## src/rtl/mem_stage_if.sv

```systemverilog
// mem_stage_if: bundles the EXE-side handshake, the data-memory bus and the
// writeback packet of the memory-access stage.
//   ex_*     : op presented by EXE, ex_ready back-pressure
//   dmem_*   : req/gnt/rvalid data-memory bus
//   wb_*     : writeback packet to the register file
//   misalign : one-cycle misaligned-access fault pulse
// master = the stage itself, slave = the surrounding pipeline / memory.
interface mem_stage_if #(
    parameter int unsigned XLEN = 32,
    parameter int unsigned REGW = 5
);
    logic            ex_valid;
    logic            ex_ready;
    logic [XLEN-1:0] ex_alu_y;
    logic [XLEN-1:0] ex_store_data;
    logic [REGW-1:0] ex_rd;
    logic            ex_regwrite;
    logic            ex_memread;
    logic            ex_memwrite;
    logic [2:0]      ex_funct3;

    logic            dmem_req;
    logic            dmem_we;
    logic [XLEN-1:0] dmem_addr;
    logic [XLEN-1:0] dmem_wdata;
    logic [3:0]      dmem_wstrb;
    logic            dmem_gnt;
    logic            dmem_rvalid;
    logic [XLEN-1:0] dmem_rdata;

    logic            wb_valid;
    logic [XLEN-1:0] wb_data;
    logic [REGW-1:0] wb_rd;
    logic            wb_regwrite;
    logic            misalign;

    modport master (
        input  ex_valid, ex_alu_y, ex_store_data, ex_rd, ex_regwrite,
               ex_memread, ex_memwrite, ex_funct3,
               dmem_gnt, dmem_rvalid, dmem_rdata,
        output ex_ready,
               dmem_req, dmem_we, dmem_addr, dmem_wdata, dmem_wstrb,
               wb_valid, wb_data, wb_rd, wb_regwrite, misalign
    );

    modport slave (
        output ex_valid, ex_alu_y, ex_store_data, ex_rd, ex_regwrite,
               ex_memread, ex_memwrite, ex_funct3,
               dmem_gnt, dmem_rvalid, dmem_rdata,
        input  ex_ready,
               dmem_req, dmem_we, dmem_addr, dmem_wdata, dmem_wstrb,
               wb_valid, wb_data, wb_rd, wb_regwrite, misalign
    );
endinterface

```

## src/rtl/mem_stage.sv

```systemverilog
// mem_stage: memory-access stage between EXE and WB. ALU ops retire one
// cycle after accept; loads/stores run a req/gnt(/rvalid) transaction on the
// data-memory bus while holding EXE off via ex_ready. Handles byte/half/word
// sizing, load sign/zero extension and misaligned-access faults.
// Ports:
//   clk  : clock
//   rst  : synchronous active-high reset
//   bus  : mem_stage_if.master (EXE inputs, dmem bus, writeback, misalign)
module mem_stage #(
    parameter int unsigned XLEN = 32,
    parameter int unsigned REGW = 5
) (
    input  logic          clk,
    input  logic          rst,
    mem_stage_if.master   bus
);
    typedef enum logic [1:0] {S_IDLE, S_REQ, S_WAIT} state_t;

    state_t          state_q;
    logic [1:0]      lane_q;
    logic [2:0]      funct3_q;
    logic [REGW-1:0] rd_q;
    logic            regwrite_q;
    logic            is_load_q;

    logic            dmem_req_q;
    logic            dmem_we_q;
    logic [XLEN-1:0] dmem_addr_q;
    logic [XLEN-1:0] dmem_wdata_q;
    logic [3:0]      dmem_wstrb_q;

    logic            wb_valid_q;
    logic [XLEN-1:0] wb_data_q;
    logic [REGW-1:0] wb_rd_q;
    logic            wb_regwrite_q;
    logic            misalign_q;

    logic            is_load_c;
    logic            is_store_c;
    logic            mem_op_c;
    logic            fault_c;
    logic            rw_c;
    logic [1:0]      lane_c;
    logic [3:0]      wstrb_c;
    logic [XLEN-1:0] wdata_c;
    logic [XLEN-1:0] shifted_c;
    logic [XLEN-1:0] load_c;

    // Accept-time decode: op class, alignment fault, store lanes.
    always_comb begin
        is_load_c  = bus.ex_memread;
        is_store_c = bus.ex_memwrite & ~bus.ex_memread;  // load wins if both set
        mem_op_c   = is_load_c | is_store_c;
        lane_c     = bus.ex_alu_y[1:0];
        rw_c       = bus.ex_regwrite & (bus.ex_rd != '0);
        fault_c    = 1'b0;
        wstrb_c    = 4'b1111;
        wdata_c    = bus.ex_store_data;
        case (bus.ex_funct3[1:0])
            2'b00: begin
                wstrb_c = 4'b0001 << lane_c;
                wdata_c = {4{bus.ex_store_data[7:0]}};
            end
            2'b01: begin
                fault_c = lane_c[0];
                wstrb_c = 4'b0011 << lane_c;
                wdata_c = {2{bus.ex_store_data[15:0]}};
            end
            2'b10:   fault_c = |lane_c;
            default: fault_c = 1'b1;
        endcase
        if (is_load_c && (bus.ex_funct3[2:1] == 2'b11)) begin
            fault_c = 1'b1;
        end
        if (!mem_op_c) begin
            fault_c = 1'b0;
        end
    end

    // Load lane select and extension from the captured offset/size.
    always_comb begin
        shifted_c = bus.dmem_rdata >> {lane_q, 3'b000};
        case (funct3_q)
            3'b000:  load_c = {{(XLEN-8){shifted_c[7]}}, shifted_c[7:0]};
            3'b001:  load_c = {{(XLEN-16){shifted_c[15]}}, shifted_c[15:0]};
            3'b100:  load_c = {{(XLEN-8){1'b0}}, shifted_c[7:0]};
            3'b101:  load_c = {{(XLEN-16){1'b0}}, shifted_c[15:0]};
            default: load_c = shifted_c;  // LW: lane is always 0
        endcase
    end

    // Stage FSM with registered bus and writeback outputs.
    always_ff @(posedge clk) begin
        if (rst) begin
            state_q       <= S_IDLE;
            lane_q        <= '0;
            funct3_q      <= '0;
            rd_q          <= '0;
            regwrite_q    <= 1'b0;
            is_load_q     <= 1'b0;
            dmem_req_q    <= 1'b0;
            dmem_we_q     <= 1'b0;
            dmem_addr_q   <= '0;
            dmem_wdata_q  <= '0;
            dmem_wstrb_q  <= '0;
            wb_valid_q    <= 1'b0;
            wb_data_q     <= '0;
            wb_rd_q       <= '0;
            wb_regwrite_q <= 1'b0;
            misalign_q    <= 1'b0;
        end else begin
            wb_valid_q <= 1'b0;
            misalign_q <= 1'b0;
            case (state_q)
                S_IDLE: begin
                    if (bus.ex_valid) begin
                        if (!mem_op_c) begin
                            wb_valid_q    <= 1'b1;
                            wb_data_q     <= bus.ex_alu_y;
                            wb_rd_q       <= bus.ex_rd;
                            wb_regwrite_q <= rw_c;
                        end else if (fault_c) begin
                            // Fault retires immediately with no bus traffic.
                            misalign_q    <= 1'b1;
                            wb_valid_q    <= 1'b1;
                            wb_rd_q       <= bus.ex_rd;
                            wb_regwrite_q <= 1'b0;
                        end else begin
                            lane_q       <= lane_c;
                            funct3_q     <= bus.ex_funct3;
                            rd_q         <= bus.ex_rd;
                            regwrite_q   <= rw_c;
                            is_load_q    <= is_load_c;
                            dmem_req_q   <= 1'b1;
                            dmem_we_q    <= is_store_c;
                            dmem_addr_q  <= {bus.ex_alu_y[XLEN-1:2], 2'b00};
                            dmem_wdata_q <= is_store_c ? wdata_c : '0;
                            dmem_wstrb_q <= is_store_c ? wstrb_c : 4'b0000;
                            state_q      <= S_REQ;
                        end
                    end
                end
                S_REQ: begin
                    if (bus.dmem_gnt) begin
                        dmem_req_q <= 1'b0;
                        if (is_load_q) begin
                            state_q <= S_WAIT;
                        end else begin
                            wb_valid_q    <= 1'b1;
                            wb_rd_q       <= rd_q;
                            wb_regwrite_q <= 1'b0;
                            state_q       <= S_IDLE;
                        end
                    end
                end
                S_WAIT: begin
                    if (bus.dmem_rvalid) begin
                        wb_valid_q    <= 1'b1;
                        wb_data_q     <= load_c;
                        wb_rd_q       <= rd_q;
                        wb_regwrite_q <= regwrite_q;
                        state_q       <= S_IDLE;
                    end
                end
                default: state_q <= S_IDLE;
            endcase
        end
    end

    assign bus.ex_ready    = (state_q == S_IDLE);
    assign bus.dmem_req    = dmem_req_q;
    assign bus.dmem_we     = dmem_we_q;
    assign bus.dmem_addr   = dmem_addr_q;
    assign bus.dmem_wdata  = dmem_wdata_q;
    assign bus.dmem_wstrb  = dmem_wstrb_q;
    assign bus.wb_valid    = wb_valid_q;
    assign bus.wb_data     = wb_data_q;
    assign bus.wb_rd       = wb_rd_q;
    assign bus.wb_regwrite = wb_regwrite_q;
    assign bus.misalign    = misalign_q;
endmodule
```

## src/flat_wrapper.sv

```systemverilog
// flat-port wrapper written by rule: the top's interface ports become plain ports
module mem_stage_flat 
#(
    parameter int unsigned XLEN = 32,
    parameter int unsigned REGW = 5
)
  (clk, rst, bus_ex_valid, bus_ex_alu_y, bus_ex_store_data, bus_ex_rd, bus_ex_regwrite, bus_ex_memread, bus_ex_memwrite, bus_ex_funct3, bus_dmem_gnt, bus_dmem_rvalid, bus_dmem_rdata, bus_ex_ready, bus_dmem_req, bus_dmem_we, bus_dmem_addr, bus_dmem_wdata, bus_dmem_wstrb, bus_wb_valid, bus_wb_data, bus_wb_rd, bus_wb_regwrite, bus_misalign);
  mem_stage_if #(.XLEN(XLEN), .REGW(REGW)) bus_i ();
  input  logic clk;
  input  logic rst;
  input wire logic [$bits(bus_i.ex_valid)-1:0] bus_ex_valid;
  input wire logic [$bits(bus_i.ex_alu_y)-1:0] bus_ex_alu_y;
  input wire logic [$bits(bus_i.ex_store_data)-1:0] bus_ex_store_data;
  input wire logic [$bits(bus_i.ex_rd)-1:0] bus_ex_rd;
  input wire logic [$bits(bus_i.ex_regwrite)-1:0] bus_ex_regwrite;
  input wire logic [$bits(bus_i.ex_memread)-1:0] bus_ex_memread;
  input wire logic [$bits(bus_i.ex_memwrite)-1:0] bus_ex_memwrite;
  input wire logic [$bits(bus_i.ex_funct3)-1:0] bus_ex_funct3;
  input wire logic [$bits(bus_i.dmem_gnt)-1:0] bus_dmem_gnt;
  input wire logic [$bits(bus_i.dmem_rvalid)-1:0] bus_dmem_rvalid;
  input wire logic [$bits(bus_i.dmem_rdata)-1:0] bus_dmem_rdata;
  output wire logic [$bits(bus_i.ex_ready)-1:0] bus_ex_ready;
  output wire logic [$bits(bus_i.dmem_req)-1:0] bus_dmem_req;
  output wire logic [$bits(bus_i.dmem_we)-1:0] bus_dmem_we;
  output wire logic [$bits(bus_i.dmem_addr)-1:0] bus_dmem_addr;
  output wire logic [$bits(bus_i.dmem_wdata)-1:0] bus_dmem_wdata;
  output wire logic [$bits(bus_i.dmem_wstrb)-1:0] bus_dmem_wstrb;
  output wire logic [$bits(bus_i.wb_valid)-1:0] bus_wb_valid;
  output wire logic [$bits(bus_i.wb_data)-1:0] bus_wb_data;
  output wire logic [$bits(bus_i.wb_rd)-1:0] bus_wb_rd;
  output wire logic [$bits(bus_i.wb_regwrite)-1:0] bus_wb_regwrite;
  output wire logic [$bits(bus_i.misalign)-1:0] bus_misalign;
  assign bus_i.ex_valid = bus_ex_valid;
  assign bus_i.ex_alu_y = bus_ex_alu_y;
  assign bus_i.ex_store_data = bus_ex_store_data;
  assign bus_i.ex_rd = bus_ex_rd;
  assign bus_i.ex_regwrite = bus_ex_regwrite;
  assign bus_i.ex_memread = bus_ex_memread;
  assign bus_i.ex_memwrite = bus_ex_memwrite;
  assign bus_i.ex_funct3 = bus_ex_funct3;
  assign bus_i.dmem_gnt = bus_dmem_gnt;
  assign bus_i.dmem_rvalid = bus_dmem_rvalid;
  assign bus_i.dmem_rdata = bus_dmem_rdata;
  assign bus_ex_ready = bus_i.ex_ready;
  assign bus_dmem_req = bus_i.dmem_req;
  assign bus_dmem_we = bus_i.dmem_we;
  assign bus_dmem_addr = bus_i.dmem_addr;
  assign bus_dmem_wdata = bus_i.dmem_wdata;
  assign bus_dmem_wstrb = bus_i.dmem_wstrb;
  assign bus_wb_valid = bus_i.wb_valid;
  assign bus_wb_data = bus_i.wb_data;
  assign bus_wb_rd = bus_i.wb_rd;
  assign bus_wb_regwrite = bus_i.wb_regwrite;
  assign bus_misalign = bus_i.misalign;
  mem_stage #(.XLEN(XLEN), .REGW(REGW)) u_core (.clk(clk), .rst(rst), .bus(bus_i));
endmodule
```

## config.mk

```make
export PLATFORM = ihp-sg13g2
export DESIGN_NAME = mem_stage_flat
export DESIGN_NICKNAME = d
export VERILOG_FILES = /design/src/rtl/mem_stage_if.sv /design/src/rtl/mem_stage.sv /design/src/flat_wrapper.sv
export SDC_FILE = /design/constraint.sdc
export NUM_CORES = 1
export LEC_CHECK = 0
export ABC_AREA = 1
export BUFFER_PORTS_ARGS = -buffer_cell sg13g2_buf_2
export CAP_MARGIN = 20
export CORE_MARGIN = 20
export CORE_UTILIZATION = 45
export CTS_CLUSTER_SIZE = 6
export DETAILED_ROUTE_END_ITERATION = 16
export GPL_ROUTABILITY_DRIVEN = 0
export PLACE_DENSITY = 0.73
export SYNTH_ARGS = -nofsm -noshare
export SYNTH_HDL_FRONTEND = slang
export SYNTH_SLANG_ARGS = --single-unit
```

## constraint.sdc

```tcl
create_clock -name clk -period 1.06 [get_ports clk]
set_input_delay 0.106 -clock clk [delete_from_list [all_inputs] [get_ports clk]]
set_output_delay 0.106 -clock clk [all_outputs]
set_load 0.01 [all_outputs]
```

==> results, run 1 <==
- The initialized floorplan defines 43 standard-cell rows.
- After synthesis, the most frequently instantiated cells are nand2_1 (147), dfrbpq_1 (122), a21oi_1 (99).
- In this run, synthesis produced a sequential element count of 122.
- Summing the sequential cell areas from Yosys gives 46.76% of the chip area.
- The count of final setup violators is 17.
- The total iterations of the first detailed-routing run is 5.
- The netlist uses 29 different library cells.
- For this design the top-level I/O count stands at 223.
- The clock reaches the later pin of the worst-skew pair after 370 ps.
- In the synthesized netlist the dominant register cell turns out to be dfrbpq_1.
- TritonCTS built the clock tree.
- The number of endpoints with negative hold slack in the final report is 0.
- The checks that failed: max-fanout violations, negative setup slack.
- Dividing total power by cell area gives a power density of 750.5 nW/um^2.
- By area the synthesized netlist is led by dfrbpq_1 (47%), nand2_1 (8.3%), a21oi_1 (7.0%), nor2_1 (5.6%), o21ai_1 (4.3%).
- Sequential cells account for 44.8% of the total power.
- The count of placed standard cells in the final layout, fillers left out is 1390.
- The floorplan die height is 208.5 microns.
- The global-route wire length before repair is 53.48 mm.
- The transition at the pin with the smallest max-transition slack is 245.3 ps.
- The die covers 43490 sq um.
- The clock network power share is 42.1%.
- The area share of the largest cell type after synthesis is 46.76%.
- The startpoint type of the worst setup path is a register.
- For this run, the number of Yosys warnings is 1.
- The area overhead of the layout relative to synthesis is 55.39%.
- The number of global-route vias before repair was 7540.
- The largest voltage drop on the vdd net is 16230 uV.
- The run finished, with violations left.
- The sink count of the clock tree is 122.
- The horizontal die dimension is 208.5 microns.
- For this block, the via count after detailed routing is 7435.
- Setup repair after global routing could not meet its margin everywhere.
- The number of well taps is 0.
- The internal power contribution is 12.05 mW.
- The layout cell share with drive strength beyond 1 is 38.56%.
- The max-fanout violation count is 1.
- In this run the remaining antenna-violating nets after routing total 0.
- The placed instances occupy a cell area of 16380 sq um.
- The maximum clock frequency is 0.8986 GHz.
- The maximum number of pins on one net before global-route repair is 17.
- The cell total after placement is 1269.
- The worst path required time is 1290 ps.
- The residual DRC count is 0.
- The final critical path time including I/O delays and setup is 1113 ps.
- The overall power consumption is 14.91 mW.
- The part of the total power dissipated in combinational logic is 13.1%.
- Cells fill 72.74% of the core in the end.
- The tree is rooted in a buf_8.
- The CTS buffer count is 49.
- The post-synth design cell area is 12780 sq um.
- In this run the worst path has a maximum fanout of 7.
- The final cell area excluding filler cells is 19860 sq um.
- The biggest area contributor in the post-synthesis netlist is dfrbpq_1.
- The initial utilization of the core area, before any placement, comes to 46.81%.
- The most common cell in the netlist is nand2_1.
- After the last flow step, the layout net total stands at 1498.
- The global-route congestion overflow total is 0.
- The number of antenna violations at the first check in global routing is 0.
- The clock slew seen by the registers of the worst setup and hold paths is 20 ps.
- The count of routing violations after the opening detailed-route iteration is 465.
- The routed length per instance is 26.45 microns.
- The cell count after synthesis came out at 847.
- Between clock sinks in the finished design, the worst skew comes to 5.999 ps.
- Using the TritonRoute via totals, the vias-per-cell ratio works out to 5.349.
- The analysis attributes to net switching a power of 2.856 mW.
- The antenna diode instance count is 0.
- The total routing usage reported by global routing is 11.03%.
- The number of buffers added on ports is 220.
- The min-delay analysis places its worst path in the category input pin to register.
- The number of levels in the clock H-tree is 5.
- Timing analysis after detailed placement gives a worst setup slack of -134.3 ps.
- The number of max-slew violations in the final report was 0.
- The final critical path takes up 105.0% of the cycle.
- The tool flagged a number of max-cap violations equal to 0.
- The worst-case headroom to the max-slew limit is 90.22%.
- The layout filler cell count is 1190.
- The kind of critical path is register to register.
- The data arrival time at the worst-slack endpoint is 1350 ps.
- Summed over all layers, the routed wires come to 36.76 mm.
- The maximum number of buffers from clock root to sink is 3.
- In this run the static leakage power is 652.4 nW.
- The HPWL after detailed placement is 28.28 mm.
- Net switching is 19.16% of the power.
- The final critical-path setup slack is -52.87 ps.
- STA classifies the critical path endpoint as a register.
- The mean post-synth cell area is 15.09 sq um.
- The placeable core area is 27310 sq um.
==> final timing paths <==
kind                                  from                        end  slack [ps]  cells past startpoint
setup / recovery          u_core.lane_q[0]     u_core.bus.wb_data[19]         -50                     11
setup reg to reg          u_core.lane_q[0]     u_core.bus.wb_data[19]         -50                     11
hold reg to reg   u_core.bus.dmem_wdata[6]   u_core.bus.dmem_wdata[6]         290                      2
hold / removal       bus_ex_store_data[16]  u_core.bus.dmem_wdata[16]          30                      4
==> layout by cell type, fill, tap and decap left out, drive strengths merged, types with 3 or more instances in the layout <==
| master | n |
|---|---|
| dlygate4sd3 | 47 |
| nand2b | 34 |
| buf | 431 |
| inv | 40 |
| nor2b | 19 |
| a22oi | 3 |
| nor3 | 54 |
| tiehi | 122 |
| nand2 | 152 |
| nand3 | 53 |
| o21ai | 61 |
| nand3b | 4 |
| a21oi | 100 |
| dfrbpq | 122 |
| mux2 | 20 |
| nor2 | 124 |
==> worst max-delay path, stage by stage, from the launching register on <==
cell and delay, ps:
dfrbpq_2 210, inv_4 40, buf_8 70, nand2b_1 40
nand3_1 140, a21oi_2 90, nor2_2 50, buf_8 90
buf_8 80, nand2_2 40, nand2_2 50, a21oi_2 80
==> repair_timing <==
| item | in CTS | in global routing |
|---|---|---|
| hold endpoints to repair | 57 | 1 |
| hold buffers | 47 | 1 |
| setup buffers | 10 | 12 |
| gates cloned | 0 | 0 |
| pin swaps | 6 | 52 |
| endpoints found under the setup margin | 89 | 102 |
| resized for setup | 18 | 167 |
==> registers in the layout, summed over array words and instances (netlist names), 2 cells and up <==
name	count
u_core.funct3_q	3
u_core.bus.dmem_addr	30
u_core.bus.wb_rd	5
u_core.bus.wb_data	32
u_core.lane_q	2
u_core.rd_q	5
u_core.state_q	2
u_core.bus.dmem_wstrb	4
u_core.bus.dmem_wdata	32
==> per-layer routing <==
| layer | share of wire, % | up-vias | wire, microns | GRT usage (%) |
|---|---|---|---|---|
| Metal3 | 42 | 209 | 15570 | 17.05 |
| Metal2 | 54 | 3359 | 19780 | 28.03 |
| Metal5 | 0.090 | - | 33 | 0 |
| Metal1 | - | 3863 | - | - |
| Metal4 | 3.7 | 4 | 1372 | 0.2474 |
==> through the flow <==
step,TNS (ps),hold WS [ps]
floorplan,0,219.0
global placement,-3752,285.2
detailed placement,-5005,288.7
CTS,-125.8,16.47
global route,-2199,33.24
finish,-421.6,33.79
==> cells by family after synthesis <==
| group | share of synthesized area (%) |
|---|---|
| mux | 2.839 |
| simple gates | 29.45 |
| buf+inv | 8.999 |
| other cells | 0.1136 |
| compound gates | 11.84 |
| flops | 46.76 |
==> power groups by stage <==
stage               registers (mW)  clock network [mW]  logic, mW
floorplan                     6.75                   0      0.841
global placement              6.72                   0       1.52
detailed placement            6.72                   0       1.55
CTS                           6.68                6.32       1.70
global route                  6.70                6.58       2.11
finish                        6.68                6.27       1.95
==> layout make-up <==
cell class	count	area (sq um)	share of cell area, %
tie	124	899.9	4.531
multi-input combinational	626	6133	30.88
sequential	122	5984	30.13
inverter	34	237.7	1.197
timing repair buffer	429	5071	25.53
clock inverter	6	32.66	0.1644
clock buffer	49	1504	7.573
Power figures use the tool's default switching activity.
==> inputs of run 2 (changes only) <==
--- a/config.mk
+++ b/config.mk
@@ -6,7 +6,7 @@
 export NUM_CORES = 1
 export LEC_CHECK = 0
 export ABC_AREA = 1
-export BUFFER_PORTS_ARGS = -buffer_cell sg13g2_buf_2
+export BUFFER_PORTS_ARGS = -buffer_cell sg13g2_buf_4
 export CAP_MARGIN = 20
 export CORE_MARGIN = 20
 export CORE_UTILIZATION = 45
==> run 2 against run 1 <==
The flow still finishes with violations (max-fanout violations, negative setup slack). Sequential share of layout area down 2.3 points. Design area up 8.2%. Cell count about the same. Via count down 0.66%. Fmax up 0.88%. Clock skew about the same. Non-clock buffer count up 1. Critical endpoint is now u_core.bus.wb_data[27]. Largest cell class is now buffers.
==> results, run 2 (same netlist as run 1, synthesis figures left out) <==
- The type of element capturing the critical path is a register (unchanged).
- The via count came to 7386 (was 7435).
- The total Metal3 wirelength after detailed routing is 15.42 mm (was 15.57 mm).
- The count of routing violations after the opening detailed-route iteration is 371 (was 465).
- The I/O pin count is 223 (unchanged).
- The number of max-slew violations in the final report is 0 (unchanged).
- The maximum fanout along the worst path is 8 (was 7).
- The number of buffers added on ports is 220 (unchanged).
- The total routing usage reported by global routing is 11.25% (was 11.03%).
- The maximum clock skew at final layout was 6.370 ps (was 5.999 ps).
- The layout cell share with drive strength beyond 1 is 39.97% (was 38.56%).
- The count of maximum capacitance violations is 0 (unchanged).
- The horizontal die dimension came to 208.5 microns (unchanged).
- The placeable core area came to 27310 sq um (unchanged).
- The amount of wire on Metal4 after detailed routing came to 1.452 mm (was 1.372 mm).
- The number of endpoints with negative hold slack in the final report was 0 (unchanged).
- The mean number of vias per cell came to 5.310 (was 5.349).
- The antenna diode instance count was 0 (unchanged).
- The total iterations of the first detailed-routing run is 5 (unchanged).
- The layer carrying the most global-route usage is Metal2 (unchanged).
- The CTS buffer count is 49 (unchanged).
- The global-route wire length before repair is 54.39 mm (was 53.48 mm).
- The overall power consumption is 15.20 mW (was 14.91 mW).
- The startpoint type of the worst setup path is a register (unchanged).
- The number of well taps is 0 (unchanged).
- The largest voltage drop on the vdd net is 20600 uV (was 16230 uV).
- The post-route Metal2 wirelength came to 20.74 mm (was 19.78 mm).
- The layout net count is 1499 (was 1498).
- The most frequent standard cell in the layout excluding fill and tap cells is buf_4 (was buf_2).
- The initial cell density of the core is 46.81% (unchanged).
- The worst path required time is 1300 ps (was 1290 ps).
- The fraction of the cycle the final worst path needs is 104.1% (was 105.0%).
- The Metal4 track demand over resource in global routing is 0.03092% (was 0.2474%).
- The global-route congestion overflow total is 0 (unchanged).
- The leakage component of the power came to 600.3 nW (was 652.4 nW).
- The transition at the pin with the smallest max-transition slack is 217.5 ps (was 245.3 ps).
- The final critical path time including I/O delays and setup came to 1103 ps (was 1113 ps).
- The post-route antenna net violation count is 0 (unchanged).
- The maximum clock frequency was 0.9065 GHz (was 0.8986 GHz).
- The count of placed standard cells in the final layout, fillers left out is 1391 (was 1390).
- The clock tree root driver cell was buf_8 (unchanged).
- The number of levels in the clock H-tree came to 5 (unchanged).
- The Metal2 usage is 29.15% (was 28.03%).
- The floorplan die height came to 208.5 microns (unchanged).
- Violations in the final reports: max-fanout violations, negative setup slack (unchanged).
- The class of the tightest hold or removal check is input pin to register (unchanged).
- The sink count of the clock tree is 122 (unchanged).
- The clock latency reported for the late side of the worst-skew pair is 370 ps (about the same).
- Status: complete, but fails checks (unchanged).
- The HPWL after detailed placement is 28.74 mm (was 28.28 mm).
- The data arrival time at the worst-slack endpoint came to 1350 ps (about the same).
- The maximum number of buffers from clock root to sink is 3 (unchanged).
- Unrepaired setup endpoints after global routing: yes (unchanged).
- The routed length per instance was 27.04 microns (was 26.45 microns).
- The number of global-route vias before repair is 7573 (was 7540).
- The total wire length was 37.61 mm (was 36.76 mm).
- The worst-case headroom to the max-slew limit is 91.33% (was 90.22%).
- The count of standard-cell rows is 43 (unchanged).
- The number of antenna violations at the first check in global routing came to 0 (unchanged).
- The maximum number of pins on one net before global-route repair was 17 (unchanged).
- The cell total after placement is 1272 (was 1269).
- The kind of critical path was register to register (unchanged).
- The CTS tree is done (unchanged).
- The area overhead of the layout relative to synthesis is 68.09% (was 55.39%).
- The residual DRC count was 0 (unchanged).
- The Metal3 layer usage reported by global route is 17.13% (was 17.05%).
- The max-fanout violation count is 1 (unchanged).
- The placement-stage worst setup slack is -133.6 ps (was -134.3 ps).
- The power per standard cell area is 707.4 nW/um^2 (was 750.5 nW/um^2).
- The clock slew seen by the registers of the worst setup and hold paths is 20 ps (about the same).
- The register area came to 5982 sq um (was 5984 sq um).
- The multi-input combinational cell area is 6296 sq um (was 6133 sq um).
- The final critical-path setup slack is -43.17 ps (was -52.87 ps).
- The count of final setup violators is 23 (was 17).
- Highest-count cells in the layout ignoring fill and taps: buf_4 (226), tiehi (122), dfrbpq_1 (119) (was buf_2 (246), tiehi (122), dfrbpq_1 (118)).
- The layout filler cell count is 1080 (was 1190).
- The die footprint came to 43490 sq um (unchanged).
-- run 2: cell count changes in the layout (fill, tap and decap cells not counted), sizes merged --
| cell | delta |
|---|---|
| dlygate4sd3 | +1 |
-- run 2: where the power goes --
part	internal [mW]	switching [mW]	total, mW
clock	4.48	1.82	6.30
combinational	1.21	0.989	2.20
sequential	6.58	0.118	6.70
-- run 2: critical path, cell delays in order (launching register included) --
cell      delay (ps)
dfrbpq_2         220
inv_4             40
buf_4            110
nand3_1          130
a21oi_2          110
nor2_2            80
buf_8             90
nand2b_1          60
nand2_2           60
a21oi_2           70
-- run 2: repair_timing --
action	CTS	global route
gates cloned	0	0
hold endpoints to repair	57	1
setup endpoints to repair	96	116
setup buffers	3	14
hold buffers	47	1
gates resized for setup	30	201
pin swaps	8	67
-- run 2: layout make-up --
class	count	area share [%]
repair buffers	430	30.43
flip-flops and latches	122	27.84
tie cells	124	4.188
multi-input cells	626	29.30
inverters	34	1.089
clock buffers	49	7.001
clock inverters	6	0.1520
-- run 2: path summary, 6_finish.rpt --
kind / startpoint / to / slack [ps] / cells after the start
worst min-delay path: bus_ex_store_data[16] / u_core.bus.dmem_wdata[16] / 30 / 4
worst min register to register: u_core.is_load_q / u_core.state_q[1] / 290 / 2
worst max register to register: u_core.lane_q[0] / u_core.bus.wb_data[27] / -40 / 9
worst max-delay path: u_core.lane_q[0] / u_core.bus.wb_data[27] / -40 / 9
-- run 2: stage by stage --
step	setup TNS, ps	area, sq um	utilization [%]	hold slack, ps
after CTS	-74.78	19980	73.18	8.496
final	-259.5	21490	78.68	32.38
after global routing	-5350	21490	78.68	21.46
after global placement	-3376	17530	64.19	288.5
after detailed placement	-7248	17530	64.19	294.1
after floorplan	0	13670	-	219.0
-- run 2: metal layers --
layer	share of wire, %	vias to the layer above
Metal2	55	3347
Metal5	0	-
Metal1	-	3853
Metal4	3.9	0
Metal3	41	186
==> inputs of run 3 (changes only) <==
--- a/config.mk
+++ b/config.mk
@@ -14,6 +14,7 @@
 export DETAILED_ROUTE_END_ITERATION = 16
 export GPL_ROUTABILITY_DRIVEN = 0
 export PLACE_DENSITY = 0.73
+export RECOVER_POWER = 50
 export SYNTH_ARGS = -nofsm -noshare
 export SYNTH_HDL_FRONTEND = slang
 export SYNTH_SLANG_ARGS = --single-unit
==> run 3 against run 2 <==
The run still ends with max-fanout violations, negative setup slack unresolved. Combinational power decreased by 3%. Routed wire length rose by 0.38%. Critical path type unchanged. Clock skew grew 1.3 ps. Hold slack worse by 1.3 ps. Count of clock-buffer cells in the layout is the same. Sequential power barely moved. Critical path depth is the same. Sequential share of layout area increased by 0.42 points. Utilization is 1.2 points lower. Critical endpoint unchanged. First-iteration DRC count shrank 11%.
==> results, run 3 (same netlist as run 1, synthesis figures left out) <==
- Worst-path cell chain: inv_4, buf_4, nand3_1, a21oi_2, nor2_2, buf_8, nand2b_1, nand2_2, a21oi_2 (unchanged).
- The clock tree root driver cell was buf_8 (unchanged).
- The residual DRC count is 0 (unchanged).
- The post-route antenna net violation count is 0 (unchanged).
- The leakage component of the power came to 604.6 nW (was 600.3 nW).
- Status: complete, but fails checks (unchanged).
- The max-fanout violation count came to 1 (unchanged).
- The maximum number of pins on one net before global-route repair was 17 (unchanged).
- The HPWL after detailed placement is 28.74 mm (unchanged).
- The clock slew seen by the registers of the worst setup and hold paths came to 20 ps (about the same).
- The clock latency reported for the late side of the worst-skew pair is 370 ps (about the same).
- The number of max-slew violations in the final report came to 0 (unchanged).
- The class of the tightest hold or removal check is input pin to register (unchanged).
- The count of routing violations after the opening detailed-route iteration was 332 (was 371).
- The via count is 7394 (was 7386).
- The switching share of power is 19.29% (was 19.26%).
- The maximum number of buffers from clock root to sink came to 3 (unchanged).
- The total iterations of the first detailed-routing run is 4 (was 5).
- The CTS buffer count is 49 (unchanged).
- The count of placed standard cells in the final layout, fillers left out is 1391 (unchanged).
- The maximum clock skew at final layout was 7.695 ps (was 6.370 ps).
- The type of element capturing the critical path is a register (unchanged).
- The placeable core area is 27310 sq um (unchanged).
- Unrepaired setup endpoints after global routing: yes (unchanged).
- The multi-input combinational cell area is 6296 sq um (unchanged).
- The area overhead of the layout relative to synthesis is 65.58% (was 68.09%).
- The number of endpoints with negative hold slack in the final report is 0 (unchanged).
- The number of buffers added on ports came to 220 (unchanged).
- The kind of critical path is register to register (unchanged).
- The data arrival time at the worst-slack endpoint is 1340 ps (was 1350 ps).
- The count of standard-cell rows is 43 (unchanged).
- The number of antenna violations at the first check in global routing is 0 (unchanged).
- The die footprint is 43490 sq um (unchanged).
- The global-route wire length before repair was 54.39 mm (unchanged).
- The floorplan die height is 208.5 microns (unchanged).
- The fraction of power consumed by sequential logic was 44.2% (was 44.1%).
- The largest voltage drop on the vdd net was 20710 uV (was 20600 uV).
- The total routing usage reported by global routing came to 11.25% (unchanged).
- The final critical-path setup slack came to -37.51 ps (was -43.17 ps).
- The delay of the slowest critical-path stage came to 220 ps (about the same).
- The clock network power share is 41.6% (was 41.5%).
- The total wire length is 37.76 mm (was 37.61 mm).
- Violations in the final reports: max-fanout violations, negative setup slack (unchanged).
- The layout filler cell count is 1117 (was 1080).
- The most frequent standard cell in the layout excluding fill and tap cells is buf_4 (unchanged).
- The cell total after placement is 1272 (unchanged).
- The family with the most delay on the worst path was simple AND/OR/NAND/NOR gates (unchanged).
- The count of maximum capacitance violations came to 0 (unchanged).
- The layout net count came to 1499 (unchanged).
- The register area is 5982 sq um (unchanged).
- The startpoint type of the worst setup path is a register (unchanged).
- The maximum fanout along the worst path was 8 (unchanged).
- The worst-case headroom to the max-slew limit was 91.78% (was 91.33%).
- The worst path required time came to 1300 ps (about the same).
- The number of global-route vias before repair is 7573 (unchanged).
- The total net switching power is 2.919 mW (was 2.927 mW).
- The routed length per instance is 27.14 microns (was 27.04 microns).
- The internal power contribution was 12.21 mW (was 12.27 mW).
- The antenna diode instance count was 0 (unchanged).
- The maximum clock frequency is 0.9112 GHz (was 0.9065 GHz).
- Highest-count cells in the layout ignoring fill and taps: buf_4 (167), buf_1 (130), tiehi (122) (was buf_4 (226), tiehi (122), dfrbpq_1 (119)).
- The master of the slowest instance on the critical path was dfrbpq_2 (unchanged).
- The number of well taps is 0 (unchanged).
- The count of buffering cells on the critical path with inverters included is 3 (unchanged).
- The sink count of the clock tree was 122 (unchanged).
- The total negative slack for setup checks is -199.3 ps (was -259.5 ps).
- The I/O pin count is 223 (unchanged).
- The fraction of the cycle the final worst path needs is 103.5% (was 104.1%).
- The cell repeated most along the worst path was a21oi_2 (unchanged).
- The horizontal die dimension is 208.5 microns (unchanged).
- The transition at the pin with the smallest max-transition slack was 206.1 ps (was 217.5 ps).
- The count of final setup violators came to 16 (was 23).
- The global-route congestion overflow total is 0 (unchanged).
- The part of the total power dissipated in combinational logic is 14.2% (was 14.5%).
- The power per standard cell area is 715.1 nW/um^2 (was 707.4 nW/um^2).
- The layout cell share with drive strength beyond 1 was 35.66% (was 39.97%).
- The mean number of vias per cell is 5.316 (was 5.310).
- The CTS tree was done (unchanged).
- The final critical path time including I/O delays and setup is 1098 ps (was 1103 ps).
- The initial cell density of the core was 46.81% (unchanged).
- The number of levels in the clock H-tree is 5 (unchanged).
==> run 3: per-stage QoR <==
stage | hold slack [ps] | area [sq um] | utilization, % | setup WS, ps | power, mW
CTS | 8.496 | 19980 | 73.18 | -28.88 | 14.91
detailed placement | 294.1 | 17530 | 64.19 | -133.6 | 8.449
floorplan | 219.0 | 13670 | - | 38.95 | 7.587
global placement | 288.5 | 17530 | 64.19 | -81.76 | 8.425
finish | 31.12 | 21170 | 77.51 | -37.51 | 15.13
global route | 21.46 | 21170 | 77.51 | -104.7 | 15.63
==> run 3: cell type report <==
class                      count  area share (%)
multi-input combinational    626           29.75
timing repair buffer         430           29.37
sequential                   122           28.26
clock buffer                  49           7.107
tie                          124           4.252
inverter                      34           1.106
clock inverter                 6          0.1543
==> run 3: worst paths after layout <==
check        slack (ps)                   from                         to  cells after the start
max                 -40       u_core.lane_q[0]     u_core.bus.wb_data[27]                      9
min                  30  bus_ex_store_data[16]  u_core.bus.dmem_wdata[16]                      4
max reg2reg         -40       u_core.lane_q[0]     u_core.bus.wb_data[27]                      9
min reg2reg         290       u_core.is_load_q          u_core.state_q[1]                      2
==> run 3: tightest hold or removal path, delay by kind of cell <==
family / cells / cell delay (ps)
muxes: 1 / 100
buffers and inverters: 1 / 60
AOI/OAI and AO/OA: 1 / 50
and+or+nand+nor: 1 / 40
==> run 3: what timing repair did <==
| item | CTS | global route |
|---|---|---|
| setup endpoints to repair | 96 | 116 |
| endpoints found under the hold margin | 57 | 1 |
| hold buffers | 47 | 1 |
| pin swaps | 8 | 67 |
| setup buffers | 3 | 14 |
| resized for setup | 30 | 201 |
==> run 3: layer usage <==
| layer | up-vias | GRT usage (%) | wire [microns] |
|---|---|---|---|
| Metal5 | - | 0 | 1 |
| Metal4 | 2 | 0.03092 | 1048 |
| Metal3 | 168 | 17.13 | 15550 |
| Metal2 | 3364 | 29.15 | 21150 |
| Metal1 | 3860 | - | - |
==> run 3: power by group through the flow <==
stage	clock, mW	sequential, mW	combinational [mW]
floorplan	0	6.75	0.841
global placement	0	6.73	1.69
detailed placement	0	6.73	1.72
CTS	6.34	6.69	1.88
global route	6.61	6.71	2.31
finish	6.30	6.69	2.14
